## src/rtl/alu_issue_seq.sv

```systemverilog
// Issue sequencer for a 32-bit combinational ALU: accepts one instruction, decodes it,
// runs a single execute cycle and hands back a write-back / branch packet.
module alu_issue_seq (
  input  logic        clk,
  input  logic        reset,
  input  logic        instr_valid,
  output logic        instr_ready,
  input  logic [31:0] instr,
  input  logic [31:0] rs_data,
  input  logic [31:0] rt_data,
  output logic [31:0] alu_op1,
  output logic [31:0] alu_op2,
  output logic [3:0]  alu_control_code,
  input  logic [31:0] alu_result,
  input  logic        alu_v,
  input  logic        alu_n,
  input  logic        alu_z,
  output logic        wb_valid,
  input  logic        wb_ready,
  output logic        wb_we,
  output logic [4:0]  wb_reg,
  output logic [31:0] wb_data,
  output logic [2:0]  flags,
  output logic        branch_taken,
  output logic        illegal
);

  typedef enum logic [1:0] {IDLE, DECODE, EXEC, DONE} state_t;

  typedef struct packed {
    logic        legal;
    logic        branch;
    logic        bne;
    logic [3:0]  code;
    logic [31:0] op2;
    logic [4:0]  dest;
  } dec_t;

  localparam logic [3:0] NOP = 4'b1111;

  state_t      state;
  logic [31:0] ins_q;
  logic [31:0] rs_q;
  logic [31:0] rt_q;
  logic        is_br;
  logic        br_ne;
  dec_t        dec;

  function automatic dec_t decode(input logic [5:0] opcode, input logic [5:0] funct,
                                  input logic [4:0] rt, input logic [4:0] rd,
                                  input logic [15:0] imm, input logic [31:0] rt_val);
    dec_t d;
    d.legal  = 1'b1;
    d.branch = 1'b0;
    d.bne    = 1'b0;
    d.code   = NOP;
    d.op2    = rt_val;
    d.dest   = rd;
    case (opcode)
      6'h00: begin
        case (funct)
          6'h20:   d.code = 4'b0010;
          6'h22:   d.code = 4'b0110;
          6'h24:   d.code = 4'b0000;
          6'h25:   d.code = 4'b0001;
          6'h26:   d.code = 4'b1101;
          6'h27:   d.code = 4'b1001;
          6'h2A:   d.code = 4'b0111;
          default: d.legal = 1'b0;
        endcase
      end
      6'h08: begin d.code = 4'b0010; d.op2 = {{16{imm[15]}}, imm}; d.dest = rt; end
      6'h0A: begin d.code = 4'b0111; d.op2 = {{16{imm[15]}}, imm}; d.dest = rt; end
      6'h0C: begin d.code = 4'b0000; d.op2 = {16'h0000, imm};      d.dest = rt; end
      6'h0D: begin d.code = 4'b0001; d.op2 = {16'h0000, imm};      d.dest = rt; end
      6'h04: begin d.code = 4'b0110; d.branch = 1'b1; end
      6'h05: begin d.code = 4'b0110; d.branch = 1'b1; d.bne = 1'b1; end
      default: d.legal = 1'b0;
    endcase
    return d;
  endfunction

  // The rs field is not needed: rs arrives already read as rs_data.
  logic unused_rs_field;
  assign unused_rs_field = ^ins_q[25:21];

  always_comb begin
    dec = decode(ins_q[31:26], ins_q[5:0], ins_q[20:16], ins_q[15:11], ins_q[15:0], rt_q);
  end

  always_ff @(posedge clk) begin
    if (reset) begin
      state            <= IDLE;
      instr_ready      <= 1'b0;
      wb_valid         <= 1'b0;
      wb_we            <= 1'b0;
      wb_reg           <= '0;
      wb_data          <= '0;
      flags            <= '0;
      branch_taken     <= 1'b0;
      illegal          <= 1'b0;
      alu_control_code <= NOP;
      alu_op1          <= '0;
      alu_op2          <= '0;
    end else begin
      case (state)
        IDLE: begin
          if (instr_ready && instr_valid) begin
            ins_q       <= instr;
            rs_q        <= rs_data;
            rt_q        <= rt_data;
            instr_ready <= 1'b0;
            state       <= DECODE;
          end else begin
            instr_ready <= 1'b1;
          end
        end
        // Illegal ops bypass EXEC with a zeroed packet so the ALU never sees them.
        DECODE: begin
          if (!dec.legal) begin
            illegal      <= 1'b1;
            wb_we        <= 1'b0;
            wb_reg       <= '0;
            wb_data      <= '0;
            flags        <= '0;
            branch_taken <= 1'b0;
            wb_valid     <= 1'b1;
            state        <= DONE;
          end else begin
            alu_op1          <= rs_q;
            alu_op2          <= dec.op2;
            alu_control_code <= dec.code;
            is_br            <= dec.branch;
            br_ne            <= dec.bne;
            illegal          <= 1'b0;
            wb_we            <= !dec.branch && (dec.dest != 5'd0);
            wb_reg           <= dec.branch ? 5'd0 : dec.dest;
            state            <= EXEC;
          end
        end
        EXEC: begin
          wb_data          <= alu_result;
          flags            <= {alu_v, alu_n, alu_z};
          branch_taken     <= is_br && (alu_z ^ br_ne);
          alu_control_code <= NOP;
          alu_op1          <= '0;
          alu_op2          <= '0;
          wb_valid         <= 1'b1;
          state            <= DONE;
        end
        DONE: begin
          if (wb_ready) begin
            wb_valid    <= 1'b0;
            instr_ready <= 1'b1;
            state       <= IDLE;
          end
        end
        default: state <= IDLE;
      endcase
    end
  end

endmodule

```

## config.mk

```make
export PLATFORM = ihp-sg13g2
export DESIGN_NAME = alu_issue_seq
export DESIGN_NICKNAME = d
export VERILOG_FILES = /design/src/rtl/alu_issue_seq.sv
export SDC_FILE = /design/constraint.sdc
export NUM_CORES = 1
export LEC_CHECK = 0
export BUFFER_PORTS_ARGS = -buffer_cell sg13g2_buf_1
export CAP_MARGIN = 20
export CORE_MARGIN = 25
export CORE_UTILIZATION = 37
export CTS_BUF_LIST = sg13g2_buf_16
export CTS_CLUSTER_DIAMETER = 40
export DETAILED_ROUTE_END_ITERATION = 10
export SYNTH_ARGS = -nofsm -noshare
export SYNTH_HDL_FRONTEND = slang
export SYNTH_SLANG_ARGS = --single-unit
```

## constraint.sdc

```tcl
create_clock -name clk -period 4.51 [get_ports clk]
set_clock_uncertainty 0.2 [all_clocks]
set_input_delay 0.451 -clock clk [delete_from_list [all_inputs] [get_ports clk]]
set_output_delay 0.451 -clock clk [all_outputs]
set_load 0.02 [all_outputs]
```

Word level (Yosys, flattened, before mapping):

Cells that the tools add are included.

* register bits after elaboration: 213
* input bits: 135
* output and inout bits: 113
* word-level logic and storage cells: 94

* eq/ne operators: 20
* muxes and demuxes: 33
* bitwise logic cells: 2
* reduce and logical (&&, ||, !) cells: 22

Operator list (number)
* one-hot mux 32 bit (2 select lines): 3
* two-way mux 32 bit: 3
* one-hot mux 37 bit (2 select lines): 1
* == test 6 bit (second input constant): 7
* one-hot mux 4 bit (7 select lines): 1
* == test 6 x 4 -> 1 bit (second input constant): 4
* one-hot mux 4 bit (6 select lines): 1
* == test 6 x 3 -> 1 bit (second input constant): 2
* two-way mux 1 bit: 11
* two-way mux 5 bit: 2
* AND reduction 3 bit: 3
* inequality test 2 bit (second input constant): 4
* one-hot mux 2 bit (4 select lines): 1
* one-hot mux 4 bit (2 select lines): 1
* AND reduction 2 bit: 4
* OR reduction 7 bit: 1
* logical NOT 6 bit: 1
* one-hot mux 1 bit (2 select lines): 3
* one-hot mux 3 bit (2 select lines): 1
* OR reduction 2 bit: 3
* OR reduction 6 bit: 1
* nonzero test 5 bit: 1
* == test 2 bit (second input constant): 2
* two-way mux 2 bit: 2
* other kinds (11): 14

Longest topological paths before layout:

Gate-level depths: netlist of the first run.

* depth after elaboration: 6
* gate-level depth with buffers: 11
* gate-level depth less buffers: 5

Worst setup path before layout of the first run:

Ideal clock, no wire load.

* kind: input-to-reg
* start: input instr_valid
* end: register rs_q[19]
* library setup time: 128 ps
* data arrival time: 1203 ps
* slack: 2979 ps
* cell stages on the path: 8
* buffers on the path: 3
* cell sequence: nand2_1 nor3_1 nor2b_1 buf_2 buf_2 buf_2 nand2_1 o21ai_1

* word-level cells in the longest chain between the ends: 2

Ends and longest elaborated chain
* from (decl): line 6 `input logic instr_valid,`
* logical AND 1 bit: line 108 `if (instr_ready && instr_valid) begin`
* AND reduction 3 bit (no line)
* to (signal assigned): line 110 `rs_q <= rs_data;`
* to (decl): line 43 `logic [31:0] rs_q;`

No other way between the ends.
A chain may end at the register's enable or synchronous reset.

Worst setup path after layout of the first run:

* start: register state[1]
* end: register alu_op1[16]

* word-level cells in the longest chain between the ends: 3
* elaborated cells between the ends (all ways): 6
* classes of those cells: eq/ne: 3; mux: 1; reduce/logical: 2

Ends and longest elaborated chain
* from (decl): line 41 `state_t state;`
* from (signal assigned): line 93 `state <= IDLE;`
* from (signal assigned): line 113 `state <= DECODE;`
* from (signal assigned): line 128 `state <= DONE;`
* == test 2 x 1 -> 1 bit or == test 2 bit (tied branches): line 106 `case (state)`
* inequality test 2 bit (no line) or nonzero test 2 bit (tied branches)
* AND reduction 2 bit (no line)
* to (signal assigned): line 130 `alu_op1 <= rs_q;`
* to (decl): line 11 `output logic [31:0] alu_op1,`

Several ways; a longest one is shown, not always the timed one.

==> impl_metrics.json, run 1 <==
{
  "nWellTaps": 0,
  "nFillCells": 2416,
  "grt_antenna_before_repair": 0,
  "p_leak_uw": 1.46,
  "start_util": 0.374,
  "tightest_slew_ns": 0.686,
  "drt-metal2-wl_mm": 18.6,
  "hold_viol": 0,
  "grt.total_usage": 0.0688,
  "grt_overflow": 0,
  "drv_fanout": 0,
  "grt_util_metal2": 0.163,
  "hold_path_class": "flip-flop to flip-flop",
  "first_pass_iters": 4,
  "tritoncts.num_buffers": 56,
  "grt_pass1_vias": 7267,
  "gr-usage-metal3": 0.117,
  "drc": 0,
  "io_pins": 248,
  "synth-compound-area-share": 0.105,
  "wirelength_mm": 35.6,
  "cts_max_path_buffers": 3,
  "max_freq_mhz": 423,
  "crit_chain": "nand2b_1 -> nand2b_1 -> a221oi_1 -> buf_1 -> buf_1 -> buf_1 -> buf_1 -> nand2_1 -> o21ai_1",
  "hold_path_depth": 2,
  "post-cts-setup-buffers": 0,
  "seq_area_frac_synth": 0.626,
  "use_metal4": 0,
  "yosysUniqueCellTypes": 32,
  "drv_slew": 0,
  "grt_pass1_wl_mm": 53.6,
  "cts.htree.levels": 3,
  "cts.sinks": 208,
  "clk_pin_slew_ns": 0.02,
  "start_kind": "flip-flop",
  "mostFrequentLayoutCell": "buf_1",
  "cp_common_cell": "buf_1",
  "drv_cap": 0,
  "setup_violations": 0,
  "synth_comb_area_leader": "simple AND/OR/NAND/NOR gates",
  "critPathCaptureType": "flip-flop",
  "die_w_um": 260,
  "post_cts_resized": 0,
  "wl_per_cell_um": 25.9,
  "min_period_ns": 2.36,
  "final_cell_mix": "311 x buf_1, 208 x dfrbpq_1, 208 x tiehi",
  "postRouteAntennaNets": 0,
  "worstPathArrival_ns": 2.29,
  "timing.final.crit_share": 0.524,
  "synth_xor_area_frac": 0.000892,
  "timing.hold.ws_ns": 0.0779,
  "die_y_um": 260,
  "core_area_sq_mm": 0.0435,
  "final.setup.tns_ns": 0,
  "cts-hold-fix-buffers": 0,
  "rr_worst_depth": 9,
  "rsz0062_at_grt": "no",
  "ys_ff_latch": 208,
  "wl_metal3_mm": 16.8,
  "power_density_mw_per_mm2": 316,
  "status": "complete, no violations",
  "yosysWarnings": 1,
  "placementRows": 55,
  "synth_cells": 823,
  "synth-simple-area-share": 0.128,
  "drive_gt1_frac": 0.0655,
  "cp_slowest_cell": "a221oi_1",
  "grt.busiest_layer": "Metal2",
  "utilization": 0.517,
  "nNetsFinal": 1475,
  "peakVddDrop_mv": 7.66,
  "dieArea_sq_mm": 0.0675,
  "drt-vias-per-instance": 4.93,
  "cts-root-buf": "buf_16",
  "crit_type": "flip-flop to flip-flop",
  "cts_tree": "done",
  "drtIter0Drc": 238,
  "critPathMaxStageDelay_ns": 0.33,
  "dp_hpwl_mm": 28.4,
  "worst_ep_required_time_ns": 4.44,
  "clkLatencyLatePin_ns": 0.26,
  "syn_area_per_cell_sq_um": 19.8,
  "synthMuxAreaShare": 0.0858,
  "grt_max_degree": 9,
  "cp_max_fo": 8,
  "metal4_length_um": 230,
  "place.port_buffers": 242,
  "syn_area_sq_mm": 0.0163,
  "antenna_cells": 0,
  "gp_congestion": 0.569,
  "slew_headroom": 0.726,
  "vias": 6784,
  "syn2layout_area_growth_pct": 38.1
}
-- power by group --
group          internal (uW)  switching [uW]  total (uW)
clock network           2070             792        2860
registers               3170             171        3340
logic                    413             479         892
total                   5650            1440        7100
-- worst paths after layout --
path | end | slack, ns | from
hold / removal | alu_op1[19]$_SDFFE_PP0P_ | 0.08 | alu_op1[19]$_SDFFE_PP0P_
hold reg to reg | alu_op1[19]$_SDFFE_PP0P_ | 0.08 | alu_op1[19]$_SDFFE_PP0P_
setup / recovery | alu_op1[16]$_SDFFE_PP0P_ | 2.15 | state[1]$_SDFFE_PP0P_
setup reg to reg | alu_op1[16]$_SDFFE_PP0P_ | 2.15 | state[1]$_SDFFE_PP0P_
-- per-layer routing --
metal	share of wire	vias to the layer above
Metal1	-	3794
Metal3	0.47	47
Metal5	0	-
Metal4	0.0065	0
Metal2	0.52	2943
-- cell families (layout without fill, tap and decap cells) --
| family | count (synthesis) | after routing |
|---|---|---|
| and+or+nand+nor | 260 | 260 |
| DFF | 208 | 208 |
| AOI/OAI and AO/OA | 178 | 178 |
| buffers and inverters | 98 | 443 |
| muxes | 77 | 77 |
| other | 1 | 208 |
| xor gates and xnor gates | 1 | 1 |
-- critical path, delay by kind of cell (launching register included) --
| family | cells | cell delay, ns |
|---|---|---|
| buf+inv | 4 | 0.90 |
| simple gates | 3 | 0.52 |
| flops | 1 | 0.24 |
| compound gates | 2 | 0.37 |
-- cell usage after synthesis --
cell	instances	area share
inv_1	39	0.013
a221oi_1	5	0.0045
tiehi	1	0.00045
buf_1	23	0.010
nor2_1	19	0.0085
buf_8	2	0.0029
a21o_1	14	0.011
nor2b_1	13	0.0072
nor3_1	11	0.0061
nand3_1	6	0.0033
xor2_1	1	0.00089
nor2_2	2	0.0013
nand4_1	1	0.00067
nand2b_1	6	0.0033
or2_1	14	0.0078
nor2b_2	1	0.00078
buf_4	7	0.0062
a22oi_1	6	0.0040
and2_1	15	0.0084
nand2_1	162	0.072
mux2_1	77	0.086
and4_1	3	0.0027
dfrbpq_1	208	0.63
nand3b_1	1	0.00078
nor3_2	1	0.0010
o21ai_1	78	0.043
nor4_1	1	0.00067
and3_1	2	0.0016
a21oi_1	75	0.042
buf_16	3	0.0084
or4_1	2	0.0018
buf_2	24	0.013
-- stage by stage --
| stage | power [uW] | setup WS (ns) | cell area, sq um | instances |
|---|---|---|---|---|
| finish | 7100 | 2.15 | 22500 | 1375 |
| global route | 7370 | 1.85 | 22500 | 1375 |
| CTS | 7150 | 2.12 | 22500 | 1375 |
| detailed placement | 4260 | 1.96 | 19400 | 1282 |
| global placement | 4230 | 2.00 | 19400 | 1282 |
| floorplan | 4000 | 2.98 | 17800 | 1030 |
-- layout make-up --
cell class              count  area, sq um  share of cell area
clock buffers              63         2860               0.127
flip-flops and latches    208        10200               0.453
inverters                  39          212             0.00944
clock inverters            30          259              0.0115
tie cells                 208         1510              0.0671
repair buffers            311         2260               0.100
multi-input cells         516         5200               0.231
No activity file was read; power rests on OpenSTA's default activity.
==> run 2, diff against run 1 <==
==> constraint.sdc (replaced) <==
create_clock -name clk -period 2.05 [get_ports clk]
set_clock_uncertainty 0.2 [all_clocks]
set_input_delay 0.205 -clock clk [delete_from_list [all_inputs] [get_ports clk]]
set_output_delay 0.205 -clock clk [all_outputs]
set_load 0.02 [all_outputs]
==> run 2 against run 1 <==
Sequential share of layout area down 4.1 points. Sequential power increased by 120%. Hold slack worse by 0.017 ns. Via count rose by 8.6%. Final cell count up 10%. Flip-flop and latch count did not move. Die area stayed put.
==> impl_metrics.json, run 2 (synthesis gave the netlist of run 1 again) <==
{
  "place.port_buffers": 242,
  "gp_congestion": 0.569,
  "tritoncts.num_buffers": 53,
  "tightest_slew_ns": 0.465,
  "cts.htree.levels": 3,
  "cp_max_fo": 7,
  "power_density_mw_per_mm2": 628,
  "cts_max_path_buffers": 3,
  "clkLatencyLatePin_ns": 0.26,
  "start_util": 0.374,
  "nNetsFinal": 1616,
  "rsz0062_at_grt": "no",
  "crit_path_start": "ins_q[2]$_DFFE_PP_",
  "setup_violations": 0,
  "drv_slew": 0,
  "hold_viol": 0,
  "io_pins": 248,
  "p_leak_uw": 1.38,
  "slew_headroom": 0.814,
  "final.setup.tns_ns": 0,
  "grt_pass1_vias": 8041,
  "wirelength_mm": 38.2,
  "grt_max_degree": 9,
  "critPathCaptureType": "flip-flop",
  "grt_pass1_wl_mm": 58.2,
  "final_cell_mix": "299 x buf_1, 208 x dfrbpq_1, 208 x tiehi",
  "core_area_sq_mm": 0.0435,
  "die_y_um": 260,
  "hold_path_class": "input pin to flip-flop",
  "status": "complete, no violations",
  "postRouteAntennaNets": 0,
  "mostFrequentLayoutCell": "buf_1",
  "grt_overflow": 0,
  "vias": 7367,
  "dieArea_sq_mm": 0.0675,
  "rr_startpoint": "ins_q[2]$_DFFE_PP_",
  "drtIter0Drc": 322,
  "cts-root-buf": "buf_16",
  "drt-vias-per-instance": 4.86,
  "cts_tree": "done",
  "timing.final.crit_share": 0.893,
  "worst_ep_required_time_ns": 1.97,
  "drive_gt1_frac": 0.0766,
  "worstPathArrival_ns": 1.75,
  "antenna_cells": 0,
  "first_pass_iters": 6,
  "die_w_um": 260,
  "clk_pin_slew_ns": 0.02,
  "nWellTaps": 0,
  "grt_antenna_before_repair": 0,
  "drc": 0,
  "placementRows": 55,
  "cts.sinks": 208,
  "grt.total_usage": 0.0738,
  "dp_hpwl_mm": 28.5,
  "holdCritStartpoint": "wb_ready",
  "peakVddDrop_mv": 9.40,
  "start_kind": "flip-flop",
  "syn2layout_area_growth_pct": 51.7,
  "crit_type": "flip-flop to flip-flop",
  "wl_per_cell_um": 25.2,
  "drv_cap": 0,
  "timing.hold.ws_ns": 0.0605,
  "min_period_ns": 1.83,
  "drv_fanout": 0,
  "max_freq_mhz": 546
}
## run 2: metal layers
metal	wire, um	global-route usage
Metal2	20500	0.177
Metal3	17500	0.123
Metal4	209	0
Metal5	0	0
## run 2: what timing repair did
action	in CTS	in global routing
endpoints found under the hold margin	130	0
setup buffers	0	2
resized for setup	0	1
hold buffers	128	0
endpoints found under the setup margin	0	23
## run 2: per-stage QoR
step                power (uW)  cells  instance area (sq um)   util  worst slack (ns)
floorplan                 8790   1030                  17800      -             0.605
global placement          9370   1296                  19600  0.452             0.208
detailed placement        9440   1296                  19600  0.452             0.129
CTS                      15600   1513                  24700  0.567            0.0454
global route             16100   1515                  24700  0.568            0.0478
finish                   15500   1515                  24700  0.568             0.219
## run 2: path summary, 6_finish.rpt
| kind | endpoint | slack (ns) | depth (start not counted) |
|---|---|---|---|
| setup / recovery | alu_op2[9]$_SDFFE_PP0P_ | 0.22 | 8 |
| hold / removal | wb_valid$_SDFFE_PP0P_ | 0.06 | 4 |
| setup reg to reg | alu_op2[9]$_SDFFE_PP0P_ | 0.22 | 8 |
| hold reg to reg | alu_op1[30]$_SDFFE_PP0P_ | 0.08 | 2 |
## run 2: worst max-delay path, stage by stage, from the launching register on
cell and delay [ns]:
dfrbpq_1 0.21, inv_1 0.11, a221oi_1 0.29, a22oi_1 0.24, buf_2 0.17, buf_1 0.14
buf_1 0.13, nor2b_1 0.09, nor3_1 0.11
## run 2: final cells by class
type                    instances  area (sq um)
inverters                      39           212
repair buffers                455          4650
flip-flops and latches        208         10200
tie cells                     208          1510
clock buffers                  59          2680
multi-input cells             516          5210
clock inverters                30           254
fillers                      2218         18800
## run 2: where the power goes
part | switching [uW] | total (uW) | internal, uW
Clock | 1670 | 5940 | 4270
Combinational | 1110 | 2210 | 1100
Sequential | 387 | 7360 | 6970
==> run 3, diff against run 2 <==
--- a/config.mk
+++ b/config.mk
@@ -12,6 +12,9 @@
 export CTS_BUF_LIST = sg13g2_buf_16
 export CTS_CLUSTER_DIAMETER = 40
 export DETAILED_ROUTE_END_ITERATION = 10
+export GPL_ROUTABILITY_DRIVEN = 0
+export PLACE_DENSITY = 0.59
+export SKIP_CTS_REPAIR_TIMING = 1
 export SYNTH_ARGS = -nofsm -noshare
 export SYNTH_HDL_FRONTEND = slang
 export SYNTH_SLANG_ARGS = --single-unit
==> run 3 against run 2 <==
Maximum frequency is 3.7% lower. Flip-flop and latch count unchanged. Worst setup slack lost 0.070 ns. Via count is 1.3% lower. Highest routed layer is now Metal5.
==> impl_metrics.json, run 3 (synthesis gave the netlist of run 1 again) <==
{
  "cp_max_fo": 8,
  "hold_path_class": "input pin to flip-flop",
  "timing.final.crit_share": 0.928,
  "dieArea_sq_mm": 0.0675,
  "wirelength_mm": 37.9,
  "grt_pass1_wl_mm": 53.1,
  "peakVddDrop_mv": 10.9,
  "place.port_buffers": 242,
  "grt_overflow": 0,
  "critPathMaxStageDelay_ns": 0.32,
  "r2r_slack_ns": 0.15,
  "crit_path_start": "ins_q[1]$_DFFE_PP_",
  "rr_worst_depth": 7,
  "cts.htree.levels": 3,
  "worst_ep_required_time_ns": 1.96,
  "rr_endpoint": "alu_op2[9]$_SDFFE_PP0P_",
  "setup_violations": 0,
  "max_freq_mhz": 526,
  "power_density_mw_per_mm2": 629,
  "wl_per_cell_um": 25.1,
  "drv_cap": 0,
  "timing.hold.ws_ns": 0.00175,
  "holdCritStartpoint": "reset",
  "die_w_um": 260,
  "worstPathArrival_ns": 1.82,
  "critPathCaptureType": "flip-flop",
  "tightest_slew_ns": 0.363,
  "final_cell_mix": "306 x buf_1, 208 x dfrbpq_1, 208 x tiehi",
  "placementRows": 55,
  "core_area_sq_mm": 0.0435,
  "drive_gt1_frac": 0.0707,
  "grt.total_usage": 0.0688,
  "rr_startpoint": "ins_q[1]$_DFFE_PP_",
  "crit_buf_inv": 2,
  "cp_slowest_cell": "a22oi_1",
  "drc": 0,
  "grt_pass1_vias": 7266,
  "drtIter0Drc": 261,
  "crit_cells": 7,
  "min_period_ns": 1.90,
  "cts.sinks": 208,
  "cts_tree": "done",
  "nNetsFinal": 1615,
  "dp_hpwl_mm": 28.6,
  "status": "complete, no violations",
  "cts-root-buf": "buf_16",
  "vias": 7271,
  "cp_common_cell": "buf_1",
  "clk_pin_slew_ns": 0.02,
  "tritoncts.num_buffers": 54,
  "drt-vias-per-instance": 4.81,
  "crit_family": "compound AO/OA/AOI/OAI gates",
  "crit_chain": "nand2b_1 -> a221oi_1 -> a22oi_1 -> buf_1 -> buf_1 -> nor2b_1 -> nor3_1",
  "cts_max_path_buffers": 3,
  "postRouteAntennaNets": 0,
  "antenna_cells": 0,
  "crit_end": "alu_op2[9]$_SDFFE_PP0P_",
  "nWellTaps": 0,
  "start_util": 0.374,
  "clkLatencyLatePin_ns": 0.26,
  "mostFrequentLayoutCell": "buf_1",
  "drv_slew": 0,
  "crit_type": "flip-flop to flip-flop",
  "start_kind": "flip-flop",
  "syn2layout_area_growth_pct": 51.1,
  "p_leak_uw": 1.38,
  "grt_antenna_before_repair": 0,
  "drv_fanout": 0,
  "final.setup.tns_ns": 0,
  "grt_max_degree": 9,
  "slew_headroom": 0.855,
  "io_pins": 248,
  "first_pass_iters": 4,
  "die_y_um": 260,
  "hold_viol": 0
}
[run 3: cell count changes in the layout (fill, tap and decap cells not counted), sizes merged]
cell | before | now
dlygate4sd3 | 128 | 126
[run 3: how the worst min path moves through the flow]
| stage | endpoint | slack [ns] | cells after the start |
|---|---|---|---|
| 6_report | wb_valid$_SDFFE_PP0P_ | 0.002 | 2 |
| 5_1_grt | wb_valid$_SDFFE_PP0P_ | 0.004 | 2 |
| 4_1_cts | rs_q[18]$_DFFE_PP_ | -0.14 | 3 |
| 3_5_place_dp | alu_op2[25]$_SDFFE_PP0P_ | 0.07 | 2 |
| 3_3_place_gp | alu_op1[0]$_SDFFE_PP0P_ | 0.07 | 2 |
| 2_1_floorplan | branch_taken$_SDFFE_PP0P_ | 0.08 | 2 |
[run 3: per-layer routing]
layer | wire [um] | share of wire | vias up | track usage
Metal4 | 371 | 0.0098 | 4 | 0
Metal3 | 17300 | 0.46 | 64 | 0.119
Metal1 | - | - | 4069 | -
Metal5 | 11 | 0.00029 | - | 0
Metal2 | 20200 | 0.53 | 3134 | 0.160
[run 3: metrics by stage]
stage / instances / worst slack, ns / util / power (uW) / area (sq um)
after floorplan: 1030 / 0.605 / - / 8790 / 17800
after global placement: 1297 / 0.168 / 0.451 / 9360 / 19600
after detailed placement: 1297 / 0.152 / 0.451 / 9420 / 19600
after CTS: 1386 / 0.142 / 0.518 / 15400 / 22500
after global routing: 1513 / -0.0150 / 0.566 / 16100 / 24600
final: 1513 / 0.149 / 0.566 / 15500 / 24600
[run 3: area by class of cell]
class	count	area (sq um)
sequential	208	10200
tie	208	1510
clock inverter	30	252
timing repair buffer	453	4560
inverter	39	212
fill	2280	18900
clock buffer	59	2680
multi-input combinational	516	5200
[run 3: power by group]
group / internal (uW) / total [uW] / switching [uW]
Combinational: 1070 / 2170 / 1090
Sequential: 6970 / 7350 / 379
Clock: 4270 / 5950 / 1680
Total: 12300 / 15500 / 3150
